--- src/rtl/fm_eg_pkg.sv ---
// Shared types and rate math for the time-multiplexed FM envelope generator.
// Pure declarations; no state, no flow control.
package fm_eg_pkg;

    typedef enum logic [1:0] {
        ATTACK  = 2'd0,
        DECAY   = 2'd1,
        SUSTAIN = 2'd2,
        RELEASE = 2'd3
    } stage_t;

    typedef enum logic [1:0] {
        S_INIT,
        S_IDLE,
        S_RUN
    } fsm_t;

    localparam int MAX_RATE     = 60;
    localparam int ATTACK_SHIFT = 3;

    // Effective rate is the key-scale offset plus four steps per rate unit;
    // the increment is a 3-bit mantissa {1,frac} shifted by the rate octave.
    function automatic logic [31:0] rate_inc(input logic [3:0] rof, input logic [3:0] rate);
        logic [6:0] r7;
        r7 = {3'd0, rof} + {1'b0, rate, 2'b00};
        if (r7 > 7'(MAX_RATE)) begin
            r7 = 7'(MAX_RATE);
        end
        rate_inc = {29'd0, 1'b1, r7[1:0]} << r7[5:2];
    endfunction

endpackage

--- src/rtl/fm_eg_seq_if.sv ---
// Sweep control, per-slot parameter and attenuation output bundle.
// master = operator sequencer side, slave = envelope generator.
interface fm_eg_seq_if #(
    parameter int NUM_SLOTS = 36,
    parameter int SLOT_W    = $clog2(NUM_SLOTS),
    parameter int ENV_W     = 9,
    parameter int TL_W      = 6
);
    logic              start;
    logic              busy;
    logic [SLOT_W-1:0] slot;
    logic [3:0]        ar;
    logic [3:0]        dr;
    logic [3:0]        sl;
    logic [3:0]        rr;
    logic [TL_W-1:0]   tl;
    logic [2:0]        block;
    logic [9:0]        fnum;
    logic              nts;
    logic              ksr;
    logic              kon;
    logic              egt;
    logic              op_reset;
    logic              env_valid;
    logic [SLOT_W-1:0] env_slot;
    logic [ENV_W-1:0]  env;

    modport master (
        output start, ar, dr, sl, rr, tl, block, fnum, nts, ksr, kon, egt, op_reset,
        input  busy, slot, env_valid, env_slot, env
    );

    modport slave (
        input  start, ar, dr, sl, rr, tl, block, fnum, nts, ksr, kon, egt, op_reset,
        output busy, slot, env_valid, env_slot, env
    );
endinterface

--- src/rtl/fm_eg_slot_ram.sv ---
// Per-slot envelope state store: async read, sync write, shared address.
// Read data is valid in the same cycle the address is presented; no stalls.
module fm_eg_slot_ram #(
    parameter int DEPTH  = 36,
    parameter int ADDR_W = $clog2(DEPTH),
    parameter int DAT_W  = 27
) (
    input  logic              clk,
    input  logic              wr_en,
    input  logic [ADDR_W-1:0] addr,
    input  logic [DAT_W-1:0]  wr_dat,
    output logic [DAT_W-1:0]  rd_dat
);
    logic [DAT_W-1:0] mem [DEPTH];

    assign rd_dat = mem[addr];

    always_ff @(posedge clk) begin
        if (wr_en) begin
            mem[addr] <= wr_dat;
        end
    end
endmodule

--- src/rtl/fm_eg_seq.sv ---
// FM envelope generator sweeping NUM_SLOTS slots, one per clock; env is registered
// one cycle after its slot is presented. No backpressure: consumers must accept every env_valid.
module fm_eg_seq
    import fm_eg_pkg::*;
#(
    parameter int NUM_SLOTS = 36,
    parameter int SLOT_W    = $clog2(NUM_SLOTS),
    parameter int CNT_W     = 24,
    parameter int ENV_W     = 9,
    parameter int TL_W      = 6
) (
    input  logic       clk,
    input  logic       reset,
    fm_eg_seq_if.slave bus
);
    localparam int                RAM_W     = 2 + CNT_W + 1;
    localparam logic [SLOT_W-1:0] SLOT_LAST = SLOT_W'(NUM_SLOTS - 1);
    localparam logic [CNT_W-1:0]  CNT_ONES  = {CNT_W{1'b1}};

    fsm_t              state;
    logic [SLOT_W-1:0] slot_q;
    logic [SLOT_W-1:0] env_slot_q;
    logic              busy_q;
    logic              env_valid_q;
    logic [ENV_W-1:0]  env_q;

    logic [RAM_W-1:0]  rd_dat;
    logic [RAM_W-1:0]  wr_dat;
    logic              wr_en;

    stage_t            st_old;
    stage_t            st_new;
    logic [CNT_W-1:0]  cnt_old;
    logic [CNT_W-1:0]  cnt_new;
    logic              kp_old;
    logic [3:0]        rof;
    logic [3:0]        rate;
    logic [CNT_W:0]    inc;
    logic [CNT_W:0]    add;
    logic [CNT_W:0]    sub;
    logic              rising;
    logic              falling;
    logic [ENV_W:0]    env_sum;
    logic [ENV_W-1:0]  env_next;
    logic              unused_fnum;

    assign unused_fnum = ^bus.fnum[7:0];

    assign st_old  = stage_t'(rd_dat[RAM_W-1 -: 2]);
    assign cnt_old = rd_dat[CNT_W:1];
    assign kp_old  = rd_dat[0];

    always_comb begin
        rof = {bus.block, (bus.nts ? bus.fnum[8] : bus.fnum[9])};
        if (bus.ksr) begin
            rof = rof >> 2;
        end
        case (st_old)
            ATTACK:  rate = bus.ar;
            DECAY:   rate = bus.dr;
            SUSTAIN: rate = bus.egt ? 4'd0 : bus.rr;
            default: rate = bus.rr;
        endcase
        inc = (CNT_W+1)'(rate_inc(rof, rate));
        if (st_old == ATTACK) begin
            inc = inc << ATTACK_SHIFT;
        end
        add     = {1'b0, cnt_old} + inc;
        sub     = {1'b0, cnt_old} - inc;
        rising  = bus.kon & ~kp_old;
        falling = ~bus.kon & kp_old;

        cnt_new = cnt_old;
        st_new  = st_old;
        // Key edges override rate stepping and keep the level, so re-triggers are click-free.
        if (bus.op_reset) begin
            cnt_new = CNT_ONES;
            st_new  = rising ? ATTACK : RELEASE;
        end else if (rising) begin
            st_new = ATTACK;
        end else if (falling && st_old != RELEASE) begin
            st_new = RELEASE;
        end else begin
            case (st_old)
                ATTACK: begin
                    if (rate != 4'd0) begin
                        if (sub[CNT_W]) begin
                            cnt_new = '0;
                            st_new  = DECAY;
                        end else begin
                            cnt_new = sub[CNT_W-1:0];
                        end
                    end
                end
                DECAY: begin
                    if (rate != 4'd0) begin
                        if (add[CNT_W] || add[CNT_W-1 -: 4] >= bus.sl) begin
                            cnt_new = {bus.sl, {(CNT_W-4){1'b0}}};
                            st_new  = SUSTAIN;
                        end else begin
                            cnt_new = add[CNT_W-1:0];
                        end
                    end
                end
                SUSTAIN: begin
                    if (!bus.kon) begin
                        st_new = RELEASE;
                    end else if (rate != 4'd0) begin
                        cnt_new = add[CNT_W] ? CNT_ONES : add[CNT_W-1:0];
                    end
                end
                default: begin
                    if (rate != 4'd0) begin
                        cnt_new = add[CNT_W] ? CNT_ONES : add[CNT_W-1:0];
                    end
                end
            endcase
        end

        env_sum  = {1'b0, cnt_new[CNT_W-1 -: ENV_W]} + ((ENV_W+1)'(bus.tl) << (ENV_W - TL_W - 1));
        env_next = env_sum[ENV_W] ? {ENV_W{1'b1}} : env_sum[ENV_W-1:0];
    end

    assign wr_en  = !reset && (state == S_INIT || state == S_RUN);
    assign wr_dat = (state == S_INIT) ? {RELEASE, CNT_ONES, 1'b0} : {st_new, cnt_new, bus.kon};

    fm_eg_slot_ram #(
        .DEPTH  (NUM_SLOTS),
        .ADDR_W (SLOT_W),
        .DAT_W  (RAM_W)
    ) u_ram (
        .clk    (clk),
        .wr_en  (wr_en),
        .addr   (slot_q),
        .wr_dat (wr_dat),
        .rd_dat (rd_dat)
    );

    always_ff @(posedge clk) begin
        if (reset) begin
            state       <= S_INIT;
            slot_q      <= '0;
            busy_q      <= 1'b1;
            env_valid_q <= 1'b0;
            env_q       <= '0;
            env_slot_q  <= '0;
        end else begin
            case (state)
                S_INIT: begin
                    env_valid_q <= 1'b0;
                    if (slot_q == SLOT_LAST) begin
                        slot_q <= '0;
                        busy_q <= 1'b0;
                        state  <= S_IDLE;
                    end else begin
                        slot_q <= slot_q + 1'b1;
                    end
                end
                S_IDLE: begin
                    env_valid_q <= 1'b0;
                    if (bus.start) begin
                        slot_q <= '0;
                        busy_q <= 1'b1;
                        state  <= S_RUN;
                    end
                end
                S_RUN: begin
                    env_valid_q <= 1'b1;
                    env_slot_q  <= slot_q;
                    env_q       <= env_next;
                    if (slot_q == SLOT_LAST) begin
                        slot_q <= '0;
                        busy_q <= 1'b0;
                        state  <= S_IDLE;
                    end else begin
                        slot_q <= slot_q + 1'b1;
                    end
                end
                default: begin
                    state <= S_INIT;
                end
            endcase
        end
    end

    assign bus.slot      = slot_q;
    assign bus.busy      = busy_q;
    assign bus.env_valid = env_valid_q;
    assign bus.env_slot  = env_slot_q;
    assign bus.env       = env_q;
endmodule

--- src/flat_wrapper.sv ---
// flat-port wrapper written by rule: the top's interface ports become plain ports
module fm_eg_seq_flat import fm_eg_pkg::*;
#(
    parameter int NUM_SLOTS = 36,
    parameter int SLOT_W    = $clog2(NUM_SLOTS),
    parameter int CNT_W     = 24,
    parameter int ENV_W     = 9,
    parameter int TL_W      = 6
)
  (clk, reset, bus_start, bus_ar, bus_dr, bus_sl, bus_rr, bus_tl, bus_block, bus_fnum, bus_nts, bus_ksr, bus_kon, bus_egt, bus_op_reset, bus_busy, bus_slot, bus_env_valid, bus_env_slot, bus_env);
  fm_eg_seq_if #(.NUM_SLOTS(NUM_SLOTS), .SLOT_W(SLOT_W), .ENV_W(ENV_W), .TL_W(TL_W)) bus_i ();
  input  logic clk;
  input  logic reset;
  input wire logic [$bits(bus_i.start)-1:0] bus_start;
  input wire logic [$bits(bus_i.ar)-1:0] bus_ar;
  input wire logic [$bits(bus_i.dr)-1:0] bus_dr;
  input wire logic [$bits(bus_i.sl)-1:0] bus_sl;
  input wire logic [$bits(bus_i.rr)-1:0] bus_rr;
  input wire logic [$bits(bus_i.tl)-1:0] bus_tl;
  input wire logic [$bits(bus_i.block)-1:0] bus_block;
  input wire logic [$bits(bus_i.fnum)-1:0] bus_fnum;
  input wire logic [$bits(bus_i.nts)-1:0] bus_nts;
  input wire logic [$bits(bus_i.ksr)-1:0] bus_ksr;
  input wire logic [$bits(bus_i.kon)-1:0] bus_kon;
  input wire logic [$bits(bus_i.egt)-1:0] bus_egt;
  input wire logic [$bits(bus_i.op_reset)-1:0] bus_op_reset;
  output wire logic [$bits(bus_i.busy)-1:0] bus_busy;
  output wire logic [$bits(bus_i.slot)-1:0] bus_slot;
  output wire logic [$bits(bus_i.env_valid)-1:0] bus_env_valid;
  output wire logic [$bits(bus_i.env_slot)-1:0] bus_env_slot;
  output wire logic [$bits(bus_i.env)-1:0] bus_env;
  assign bus_i.start = bus_start;
  assign bus_i.ar = bus_ar;
  assign bus_i.dr = bus_dr;
  assign bus_i.sl = bus_sl;
  assign bus_i.rr = bus_rr;
  assign bus_i.tl = bus_tl;
  assign bus_i.block = bus_block;
  assign bus_i.fnum = bus_fnum;
  assign bus_i.nts = bus_nts;
  assign bus_i.ksr = bus_ksr;
  assign bus_i.kon = bus_kon;
  assign bus_i.egt = bus_egt;
  assign bus_i.op_reset = bus_op_reset;
  assign bus_busy = bus_i.busy;
  assign bus_slot = bus_i.slot;
  assign bus_env_valid = bus_i.env_valid;
  assign bus_env_slot = bus_i.env_slot;
  assign bus_env = bus_i.env;
  fm_eg_seq #(.NUM_SLOTS(NUM_SLOTS), .SLOT_W(SLOT_W), .CNT_W(CNT_W), .ENV_W(ENV_W), .TL_W(TL_W)) u_core (.clk(clk), .reset(reset), .bus(bus_i));
endmodule
--- config.mk ---
export PLATFORM = ihp-sg13g2
export DESIGN_NAME = fm_eg_seq_flat
export DESIGN_NICKNAME = d
export VERILOG_FILES = /design/src/rtl/fm_eg_pkg.sv /design/src/rtl/fm_eg_seq_if.sv /design/src/rtl/fm_eg_slot_ram.sv /design/src/rtl/fm_eg_seq.sv /design/src/flat_wrapper.sv
export SDC_FILE = /design/constraint.sdc
export NUM_CORES = 1
export LEC_CHECK = 0
export BUFFER_PORTS_ARGS = -buffer_cell sg13g2_buf_2
export CAP_MARGIN = 10
export CORE_MARGIN = 18
export CORE_UTILIZATION = 30
export CTS_BUF_LIST = sg13g2_buf_8
export CTS_CLUSTER_SIZE = 4
export DETAILED_ROUTE_END_ITERATION = 8
export SYNTH_ARGS = -nofsm -noshare
export SYNTH_HDL_FRONTEND = slang
export SYNTH_SLANG_ARGS = --single-unit
--- constraint.sdc ---
create_clock -name clk -period 4.6 [get_ports clk]
set_input_delay 0.23 -clock clk [delete_from_list [all_inputs] [get_ports clk]]
set_output_delay 0.23 -clock clk [all_outputs]
set_load 0.005 [all_outputs]
==> results of run 1 <==
==> repair_timing <==
action	in CTS	in global routing
endpoints found under the hold margin	2	1
setup buffers	101	77
pin swaps	137	110
endpoints found under the setup margin	945	945
gates resized for setup	472	345
cloned	0	0
hold buffers	1	1
==> cell families after synthesis <==
family	Yosys count	synth area share [%]
mux	402	13.7
xor+xnor	56	0.859
buf+inv	678	6.10
compound gates	1374	13.8
flops	1003	51.9
other cells	1	0.00767
simple gates	1622	13.6
==> worst min-delay path: stages <==
cell      delay (ns)
buf_2           0.08
nor2_1          0.07
and2_1          0.09
a221oi_1        0.07
==> Yosys cell counts, drive strengths merged, types with 14 or more instances <==
cell and instances:
nand4 24, a21o 39, a21oi 856, nor2b 21, and2 54, and3 17, nor4 14, nand3 57
o21ai 384, mux2 116, dfrbpq 1003, inv 54, nor3 50, xnor2 46, or3 16, a22oi 35
buf 624, mux4 286, nor2 876, a221oi 60, nand2 418, nand2b 26, or2 18
==> routing by layer <==
metal | routed length (um) | share of wire [%]
Metal3 | 102000 | 45
Metal5 | 156 | 0.068
Metal2 | 116000 | 51
Metal4 | 10600 | 4.7
==> state kept, by name, indices dropped and copies added (netlist names), named ones only <==
signal / cells
u_core.bus.busy: 1
u_core.bus.slot: 6
u_core.bus.env_slot: 6
u_core.state: 2
u_core.u_ram.mem: 972
u_core.bus.env: 9
u_core.bus.env_valid: 1
==> power by group through the flow <==
| stage | combinational (mW) | clock (mW) | sequential, mW |
|---|---|---|---|
| final | 4.49 | 8.27 | 12.7 |
| after global placement | 3.88 | 0 | 12.8 |
| after floorplan | 2.76 | 0 | 12.7 |
| after global routing | 4.85 | 8.68 | 12.7 |
| after CTS | 4.24 | 8.25 | 12.7 |
| after detailed placement | 3.92 | 0 | 12.8 |
==> per-stage QoR <==
stage	hold slack (ns)	cells	utilization, %	TNS (ns)	setup WS [ns]
after global routing	0.0693	7222	39.3	-477.62	-0.695
after global placement	0.271	6725	34.3	-262.53	-0.552
final	0.121	7222	39.3	-262.21	-0.456
after detailed placement	0.276	6727	34.3	-346.65	-0.622
after floorplan	0.262	6138	-	0	0.0427
after CTS	0.0209	7164	38.3	-126.66	-0.284
==> how the worst max path moves through the flow <==
stage | depth (start not counted) | to
3_3_place_gp | 34 | u_core.u_ram.mem[29][23]$_DFFE_PP_
6_report | 40 | u_core.bus.env[7]$_SDFFE_PP0P_
3_5_place_dp | 34 | u_core.u_ram.mem[29][23]$_DFFE_PP_
2_1_floorplan | 31 | u_core.bus.env[7]$_SDFFE_PP0P_
4_1_cts | 36 | u_core.bus.env[3]$_SDFFE_PP0P_
5_1_grt | 38 | u_core.bus.env[7]$_SDFFE_PP0P_
==> area by class of cell <==
class                      instances  area (sq um)
sequential                      1003         49100
clock inverter                     1          5.44
clock buffer                     337          7950
timing repair buffer            1370         16700
tie                             1003          7280
fill                           18800        190000
inverter                          54           303
multi-input combinational       3454         42100
==> results.txt, run 1 <==
startpoint type of the worst setup path: register
hold path depth: 4
initial antenna violation count: 2
Max-Cap Viols: 0
switching pwr: 5.51 mW
# port buffers: 57
cell with the largest stage delay on the worst path: mux4_1
total wire length: 228000 um
first-pass GRT wire length: 337000 um
final worst-path cycle share: 110%
TritonCTS Buffers: 332
GR Util Metal3: 13.0%
endpoints failing setup: 945
Peak Freq: 198 MHz
Placement Cell Area: 0.108 sq mm
Syn-to-layout area delta: 30.5%
sequential fraction of the synthesis area: 51.9%
PwrDens: 206 mW/mm^2
Root Driver: buf_8
hold-critical path endpoint: u_core.bus.env[7]$_SDFFE_PP0P_
Cell variety after synth: 41
reg2reg end: u_core.bus.env[7]$_SDFFE_PP0P_
Worst Clk Skew: 0.0286 ns
Critical Path RT: 4.91 ns
vias in the first global route: 44900
failing checks: max-fanout violations, negative setup slack
CP arrival: 5.37 ns
unrepaired setup endpoints after global routing: true
I/O Pins: 66
status: finished with violations
Starting Density: 30.1%
Core Footprint: 0.314 sq mm
GPL Wtd Cong: 0.516
worst stage delay on the critical path: 0.27 ns
max_slew headroom: 69.1%
worst skew pair latency: 0.47 ns
critical path class: register to register
largest area contributor in the netlist: dfrbpq_1
number of synthesized register bits: 1003
1st-iter DRT viols: 2690
reg2reg setup slack: -0.46 ns
# clock sinks: 1003
chip height: 598 um
VDD IR-drop max: 7.34 mV
Most Crowded Layer GR: Metal2
Comb power frac: 17.6%
most common cell after layout, fill and taps aside: tiehi
Clock transition at path regs: 0.02 ns
CTS tree: done
Tapcell Cnt: 0
DRC viols: 0
Slew @ Worst Pin: 0.775 ns
final hold viol count: 0
placed wire-length estimate: 171000 um
Nets: 7261
r2r worst-path depth: 40
Die X-Extent: 598 um
Synth Flop Type: dfrbpq_1
max-fanout violation count: 1
cell-internal power: 19.9 mW
Post-Syn Area per Cell: 18.4 sq um
share of cells above drive strength 1: 18.0%
gr usage total: 7.92%
HP Start: bus_tl[5]
Final Cell Area: 0.123 sq mm
CP top delay family: compound AO/OA/AOI/OAI gates
Final Max Tran Viols: 0
number of vias per cell: 6.21
most frequent cells in the layout: tiehi, dfrbpq_1, buf_1, nor2_1, buf_8
post-layout minimum cycle time: 5.06 ns
DR pass1 iterations: 5
Flop pwr share: 49.9%
Switching Share: 21.6%
synth top area cells: dfrbpq_1, mux4_1, a21oi_1
PnR worst setup slack: -0.456 ns
H-tree Lvls: 6
leakage: 12800 nW
Synth top area share: 51.9%
die area: 0.357 sq mm
Vias: 44800
Metal2 GRT Util: 19.0%
Row Count: 148
Power, Total: 25.4 mW
Crit Path Max Fanout: 7
GR Overflow Total: 0
Synth Instances: 5136
Routed Antenna Nets: 0
Buf+Inv Stages, Crit Path: 14
largest net degree at the start of global routing: 17
diode count: 0
most frequent CP cell: buf_2
synth warn: 1
CP Capture Type: register
WL per Instance: 31.6 um
Hold Crit Class: input port to register
Max Root-Sink Buffers: 4
clock group share of total power: 32.5%
grt Metal4 use: 0.271%
Mapped Area: 0.0946 sq mm
Power figures use the tool's default switching activity.
==> run 2, diff against run 1 <==
Settings changed: MAX_ROUTING_LAYER from default to Metal4.
==> run 2 against run 1 <==
- cell count grew 0.11%
- fmax grew 0.57%
- largest power group unchanged
- sequential share of layout area grew 0.20 points
- the run still ends with max-fanout violations, negative setup slack unresolved
- highest routed layer is now Metal4
==> results.txt, run 2 (synthesized netlist as in run 1, its figures left out) <==
number of vias per cell: 6.17 (was 6.21)
Hold Crit Class: input port to register (unchanged)
DR pass1 iterations: 7 (was 5)
final worst-path cycle share: 109% (was 110%)
Final Max Tran Viols: 0 (unchanged)
first-pass GRT wire length: 338000 um (was 337000 um)
1st-iter DRT viols: 2656 (was 2690)
PnR worst setup slack: -0.427 ns (was -0.456 ns)
most frequent cells in the layout: tiehi, dfrbpq_1, buf_1, nor2_1, a21oi_1 (was tiehi, dfrbpq_1, buf_1, nor2_1, buf_8)
Root Driver: buf_8 (unchanged)
CP top delay family: compound AO/OA/AOI/OAI gates (unchanged)
worst skew pair latency: 0.47 ns (about the same)
Setup TNS: -235.24 ns (was -262.21 ns)
CP Capture Type: register (unchanged)
startpoint type of the worst setup path: register (unchanged)
failing checks: max-fanout violations, negative setup slack (unchanged)
gr usage total: 10.9% (was 7.92%)
GPL Wtd Cong: 0.644 (was 0.516)
max-fanout violation count: 1 (unchanged)
Post-Place Cells: 6727 (unchanged)
Slew @ Worst Pin: 0.791 ns (was 0.775 ns)
placed wire-length estimate: 171000 um (unchanged)
Peak Freq: 199 MHz (was 198 MHz)
status: finished with violations (unchanged)
final hold viol count: 0 (unchanged)
reg2reg setup slack: -0.43 ns (was -0.46 ns)
post-layout minimum cycle time: 5.03 ns (was 5.06 ns)
vias in the first global route: 45300 (was 44900)
Seq. cell area: 0.0491 sq mm (unchanged)
Die X-Extent: 598 um (unchanged)
Buf+Inv Stages, Crit Path: 15 (was 14)
total wire length: 228000 um (about the same)
largest reg by FF count: u_core.u_ram.mem (unchanged)
CP arrival: 5.35 ns (was 5.37 ns)
VDD IR-drop max: 7.34 mV (about the same)
leakage: 12800 nW (about the same)
Clock transition at path regs: 0.02 ns (about the same)
GR Overflow Total: 0 (unchanged)
Crit Path Max Fanout: 7 (unchanged)
HP Start: bus_tl[5] (unchanged)
die area: 0.357 sq mm (unchanged)
hold path depth: 4 (unchanged)
# port buffers: 57 (unchanged)
Max Root-Sink Buffers: 4 (unchanged)
WL per Instance: 31.5 um (was 31.6 um)
area of the multi-input gates: 0.0418 sq mm (was 0.0421 sq mm)
endpoints failing setup: 903 (was 945)
Max-Cap Viols: 0 (unchanged)
max_slew headroom: 68.5% (was 69.1%)
PwrDens: 207 mW/mm^2 (was 206 mW/mm^2)
chip height: 598 um (unchanged)
share of cells above drive strength 1: 17.0% (was 18.0%)
Worst Clk Skew: 0.0393 ns (was 0.0286 ns)
Fin Hold WS: 0.127 ns (was 0.121 ns)
DRC viols: 0 (unchanged)
Vias: 44600 (was 44800)
Core Footprint: 0.314 sq mm (unchanged)
initial antenna violation count: 2 (unchanged)
Tapcell Cnt: 0 (unchanged)
reg2reg end: u_core.u_ram.mem[2][17]$_DFFE_PP_ (was u_core.bus.env[7]$_SDFFE_PP0P_)
Routed Antenna Nets: 0 (unchanged)
Nets: 7267 (was 7261)
most frequent CP cell: o21ai_1 (was buf_2)
Setup Slack @ Placement: -0.622 ns (unchanged)
most common cell after layout, fill and taps aside: tiehi (unchanged)
Metal4 routed WL: 10800 um (was 10600 um)
CTS tree: done (unchanged)
fillers: 18900 (was 18800)
Post-Layout Cell Count: 7230 (was 7222)
I/O Pins: 66 (unchanged)
Syn-to-layout area delta: 29.8% (was 30.5%)
Util after Layout: 39.1% (was 39.3%)
DR WL Metal3: 102000 um (about the same)
# clock sinks: 1003 (unchanged)
largest net degree at the start of global routing: 17 (unchanged)
cell with the largest stage delay on the worst path: mux4_1 (unchanged)
Critical Path RT: 4.93 ns (was 4.91 ns)
H-tree Lvls: 6 (unchanged)
Row Count: 148 (unchanged)
critical path class: register to register (unchanged)
worst stage delay on the critical path: 0.27 ns (about the same)
Starting Density: 30.1% (unchanged)
r2r worst-path depth: 39 (was 40)
max FFs per register: 972 (unchanged)
hold-critical path endpoint: u_core.bus.env[7]$_SDFFE_PP0P_ (unchanged)
unrepaired setup endpoints after global routing: true (unchanged)
wl on Metal2: 115000 um (was 116000 um)
TritonCTS Buffers: 332 (unchanged)
==> run 2: cell count changes in the layout (fill, tap and decap cells not counted), sizes merged <==
cell	previous run	this run
antennanp	0	2
buf	1705	1711
==> run 2: through the flow <==
step                area [sq um]  total power, mW
floorplan                 102000             15.5
global route              123000             26.2
global placement          108000             16.6
detailed placement        108000             16.7
finish                    123000             25.4
CTS                       120000             25.2
==> run 2: how the worst max path moves through the flow <==
stage                   from                                 end  slack (ns)  cells past startpoint
finish              register   u_core.u_ram.mem[2][17]$_DFFE_PP_       -0.43                     39
CTS                 register      u_core.bus.env[3]$_SDFFE_PP0P_       -0.28                     36
global placement    register  u_core.u_ram.mem[29][23]$_DFFE_PP_       -0.55                     34
detailed placement  register  u_core.u_ram.mem[29][23]$_DFFE_PP_       -0.62                     34
floorplan           register      u_core.bus.env[7]$_SDFFE_PP0P_        0.04                     31
global route        register      u_core.bus.env[7]$_SDFFE_PP0P_       -0.70                     37
==> run 2: what timing repair did <==
action                                 in CTS  in global routing
endpoints found under the hold margin       2                  1
hold buffers                                1                  1
resized for setup                         472                249
cloned                                      0                  0
setup endpoints to repair                 945                945
pin swaps                                 137                112
setup buffers                             101                 82
==> run 2: layer usage <==
metal	up-vias	global-route usage [%]	part of all wire [%]
Metal5	-	-	0
Metal4	0	0.312	4.8
Metal3	1339	13.0	45
Metal2	21000	18.9	51
Metal1	22200	-	-
==> run 2: worst reg2reg max path: cells and delay by family (launching register included) <==
kind | cells | stage delay [ns]
AND/OR/NAND/NOR | 6 | 0.63
multiplexers | 4 | 0.84
buffers and inverters | 15 | 1.57
AO/OA/AOI/OAI | 14 | 1.65
flip-flops | 1 | 0.22
==> run 2: area by class of cell <==
| class | count | share of cell area, % |
|---|---|---|
| flip-flops and latches | 1003 | 40.0 |
| multi-input cells | 3454 | 34.0 |
| repair buffers | 1376 | 13.4 |
| clock buffers | 337 | 6.47 |
| tie cells | 1003 | 5.92 |
| inverters | 54 | 0.250 |
| diodes | 2 | 0.00886 |
| clock inverters | 1 | 0.00443 |
==> run 2: power by group <==
| group | total [mW] | internal (mW) | switching [mW] |
|---|---|---|---|
| registers | 12.7 | 12.5 | 0.181 |
| clock network | 8.26 | 5.36 | 2.88 |
| logic | 4.46 | 2.04 | 2.42 |
==> run 3, diff against run 2 <==
Settings changed: RECOVER_POWER from default to 100.
==> run 3 against run 2 <==
- the run still ends with max-fanout violations, negative setup slack unresolved
- via count is 0.30% higher
- sequential share of layout area hardly changed
- cell area hardly changed
- critical path depth is 2 higher
- setup slack worse by 0.0058 ns
- clock-buffer cell count stayed put
- cell count stayed put
- largest power group unchanged
- highest routed layer unchanged
==> results.txt, run 3 (synthesized netlist as in run 1, its figures left out) <==
most frequent CP cell: buf_2 (was o21ai_1)
Comb power frac: 17.6% (about the same)
reg2reg setup slack: -0.43 ns (about the same)
Die X-Extent: 598 um (unchanged)
Power, Total: 25.4 mW (about the same)
chip height: 598 um (unchanged)
clock group share of total power: 32.5% (about the same)
placed wire-length estimate: 171000 um (unchanged)
DR pass1 iterations: 5 (was 7)
H-tree Lvls: 6 (unchanged)
fillers: 18900 (about the same)
worst stage delay on the critical path: 0.27 ns (about the same)
gr usage total: 10.9% (unchanged)
CTS tree: done (unchanged)
cell-internal power: 19.9 mW (about the same)
largest reg by FF count: u_core.u_ram.mem (unchanged)
Root Driver: buf_8 (unchanged)
max-fanout violation count: 1 (unchanged)
Core Footprint: 0.314 sq mm (unchanged)
max_slew headroom: 69.9% (was 68.5%)
Critical Path RT: 4.94 ns (was 4.93 ns)
Final Max Tran Viols: 0 (unchanged)
final hold viol count: 0 (unchanged)
# port buffers: 57 (unchanged)
worst skew pair latency: 0.47 ns (about the same)
PwrDens: 207 mW/mm^2 (about the same)
Row Count: 148 (unchanged)
Vias: 44700 (was 44600)
Placement Cell Area: 0.108 sq mm (unchanged)
Setup Slack @ Placement: -0.622 ns (unchanged)
switching pwr: 5.50 mW (was 5.49 mW)
I/O Pins: 66 (unchanged)
CP Capture Type: register (unchanged)
PnR worst setup slack: -0.433 ns (was -0.427 ns)
initial antenna violation count: 2 (unchanged)
status: finished with violations (unchanged)
Switching Share: 21.6% (about the same)
Clock transition at path regs: 0.02 ns (about the same)
# clock sinks: 1003 (unchanged)
CP arrival: 5.37 ns (was 5.35 ns)
most frequent cells in the layout: tiehi, dfrbpq_1, buf_1, nor2_1, a21oi_1 (unchanged)
most common cell after layout, fill and taps aside: tiehi (unchanged)
failing checks: max-fanout violations, negative setup slack (unchanged)
Flop pwr share: 49.9% (about the same)
die area: 0.357 sq mm (unchanged)
largest net degree at the start of global routing: 17 (unchanged)
Final Cell Area: 0.123 sq mm (about the same)
first-pass GRT wire length: 338000 um (unchanged)
cell with the largest stage delay on the worst path: mux4_1 (unchanged)
Post-Layout Cell Count: 7230 (unchanged)
Util after Layout: 39.1% (about the same)
number of vias per cell: 6.19 (was 6.17)
Starting Density: 30.1% (unchanged)
r2r worst-path depth: 41 (was 39)
final worst-path cycle share: 109% (about the same)
GR Overflow Total: 0 (unchanged)
WL per Instance: 31.5 um (about the same)
unrepaired setup endpoints after global routing: true (unchanged)
1st-iter DRT viols: 2604 (was 2656)
Worst Clk Skew: 0.0401 ns (was 0.0393 ns)
Crit Path Max Fanout: 8 (was 7)
max FFs per register: 972 (unchanged)
post-layout minimum cycle time: 5.03 ns (about the same)
total wire length: 228000 um (about the same)
startpoint type of the worst setup path: register (unchanged)
Post-Place Cells: 6727 (unchanged)
endpoints failing setup: 894 (was 903)
GPL Wtd Cong: 0.644 (unchanged)
Max-Cap Viols: 0 (unchanged)
Tapcell Cnt: 0 (unchanged)
Seq. cell area: 0.0491 sq mm (unchanged)
leakage: 12800 nW (about the same)
critical path class: register to register (unchanged)
DRC viols: 0 (unchanged)
hold path depth: 4 (unchanged)
Syn-to-layout area delta: 29.8% (about the same)
vias in the first global route: 45300 (unchanged)
Slew @ Worst Pin: 0.755 ns (was 0.791 ns)
Nets: 7267 (unchanged)
share of cells above drive strength 1: 16.7% (was 17.0%)
TritonCTS Buffers: 332 (unchanged)
VDD IR-drop max: 7.33 mV (was 7.34 mV)
Hold Crit Class: input port to register (unchanged)
Peak Freq: 199 MHz (about the same)
area of the multi-input gates: 0.0418 sq mm (unchanged)
Max Root-Sink Buffers: 4 (unchanged)
Routed Antenna Nets: 0 (unchanged)
[run 3: cell types whose count changed in the layout (fill, tap and decap cells not counted)]
cell | before | now
buf_1 | 903 | 928
buf_2 | 192 | 168
buf_4 | 47 | 46
[run 3: path summary, 6_finish.rpt]
check,from,end
max reg2reg,register,u_core.u_ram.mem[8][14]$_DFFE_PP_
min,bus_tl[5],u_core.bus.env[7]$_SDFFE_PP0P_
min reg2reg,u_core.u_ram.mem[7][9]$_DFFE_PP_,u_core.u_ram.mem[7][9]$_DFFE_PP_
max,register,u_core.u_ram.mem[8][14]$_DFFE_PP_
[run 3: routing by layer]
metal / global-route usage (%) / vias up / routed length, um / share of wire, %
Metal2: 18.9 / 21100 / 115000 / 51
Metal1: - / 22200 / - / -
Metal5: - / - / 0 / 0
Metal4: 0.312 / 0 / 11100 / 4.9
Metal3: 13.0 / 1422 / 102000 / 45
[run 3: repair_timing]
action | 4_1_cts | 5_1_grt
resized for setup | 472 | 249
setup endpoints to repair | 945 | 945
setup buffers | 101 | 82
hold buffers | 1 | 1
endpoints found under the hold margin | 2 | 1
pin swaps | 137 | 112
[run 3: area by class of cell]
class                   instances  area share (%)
diodes                          2         0.00886
clock buffers                 337            6.47
clock inverters                 1         0.00443
inverters                      54           0.250
multi-input cells            3454            34.0
flip-flops and latches       1003            40.0
tie cells                    1003            5.93
repair buffers               1376            13.3
[run 3: power by group through the flow]
stage	Clock [mW]	Combinational (mW)	Sequential (mW)
3_3_place_gp	0	3.88	12.8
2_1_floorplan	0	2.76	12.7
3_5_place_dp	0	3.92	12.8
4_1_cts	8.25	4.24	12.7
6_report	8.27	4.47	12.7
5_1_grt	8.68	4.83	12.7
[run 3: worst max-delay path: cells and delay by family, from the launching register on]
| kind | cells | cell delay (ns) |
|---|---|---|
| AND/OR/NAND/NOR | 10 | 0.87 |
| flip-flops | 1 | 0.22 |
| multiplexers | 4 | 0.84 |
| AO/OA/AOI/OAI | 11 | 1.29 |
| buffers and inverters | 16 | 1.68 |
[run 3: stage by stage]
step | TNS (ns) | hold slack, ns
6_report | -237.03 | 0.125
3_5_place_dp | -346.65 | 0.276
4_1_cts | -126.66 | 0.0209
2_1_floorplan | 0 | 0.262
5_1_grt | -451.78 | 0.0868
3_3_place_gp | -262.53 | 0.271
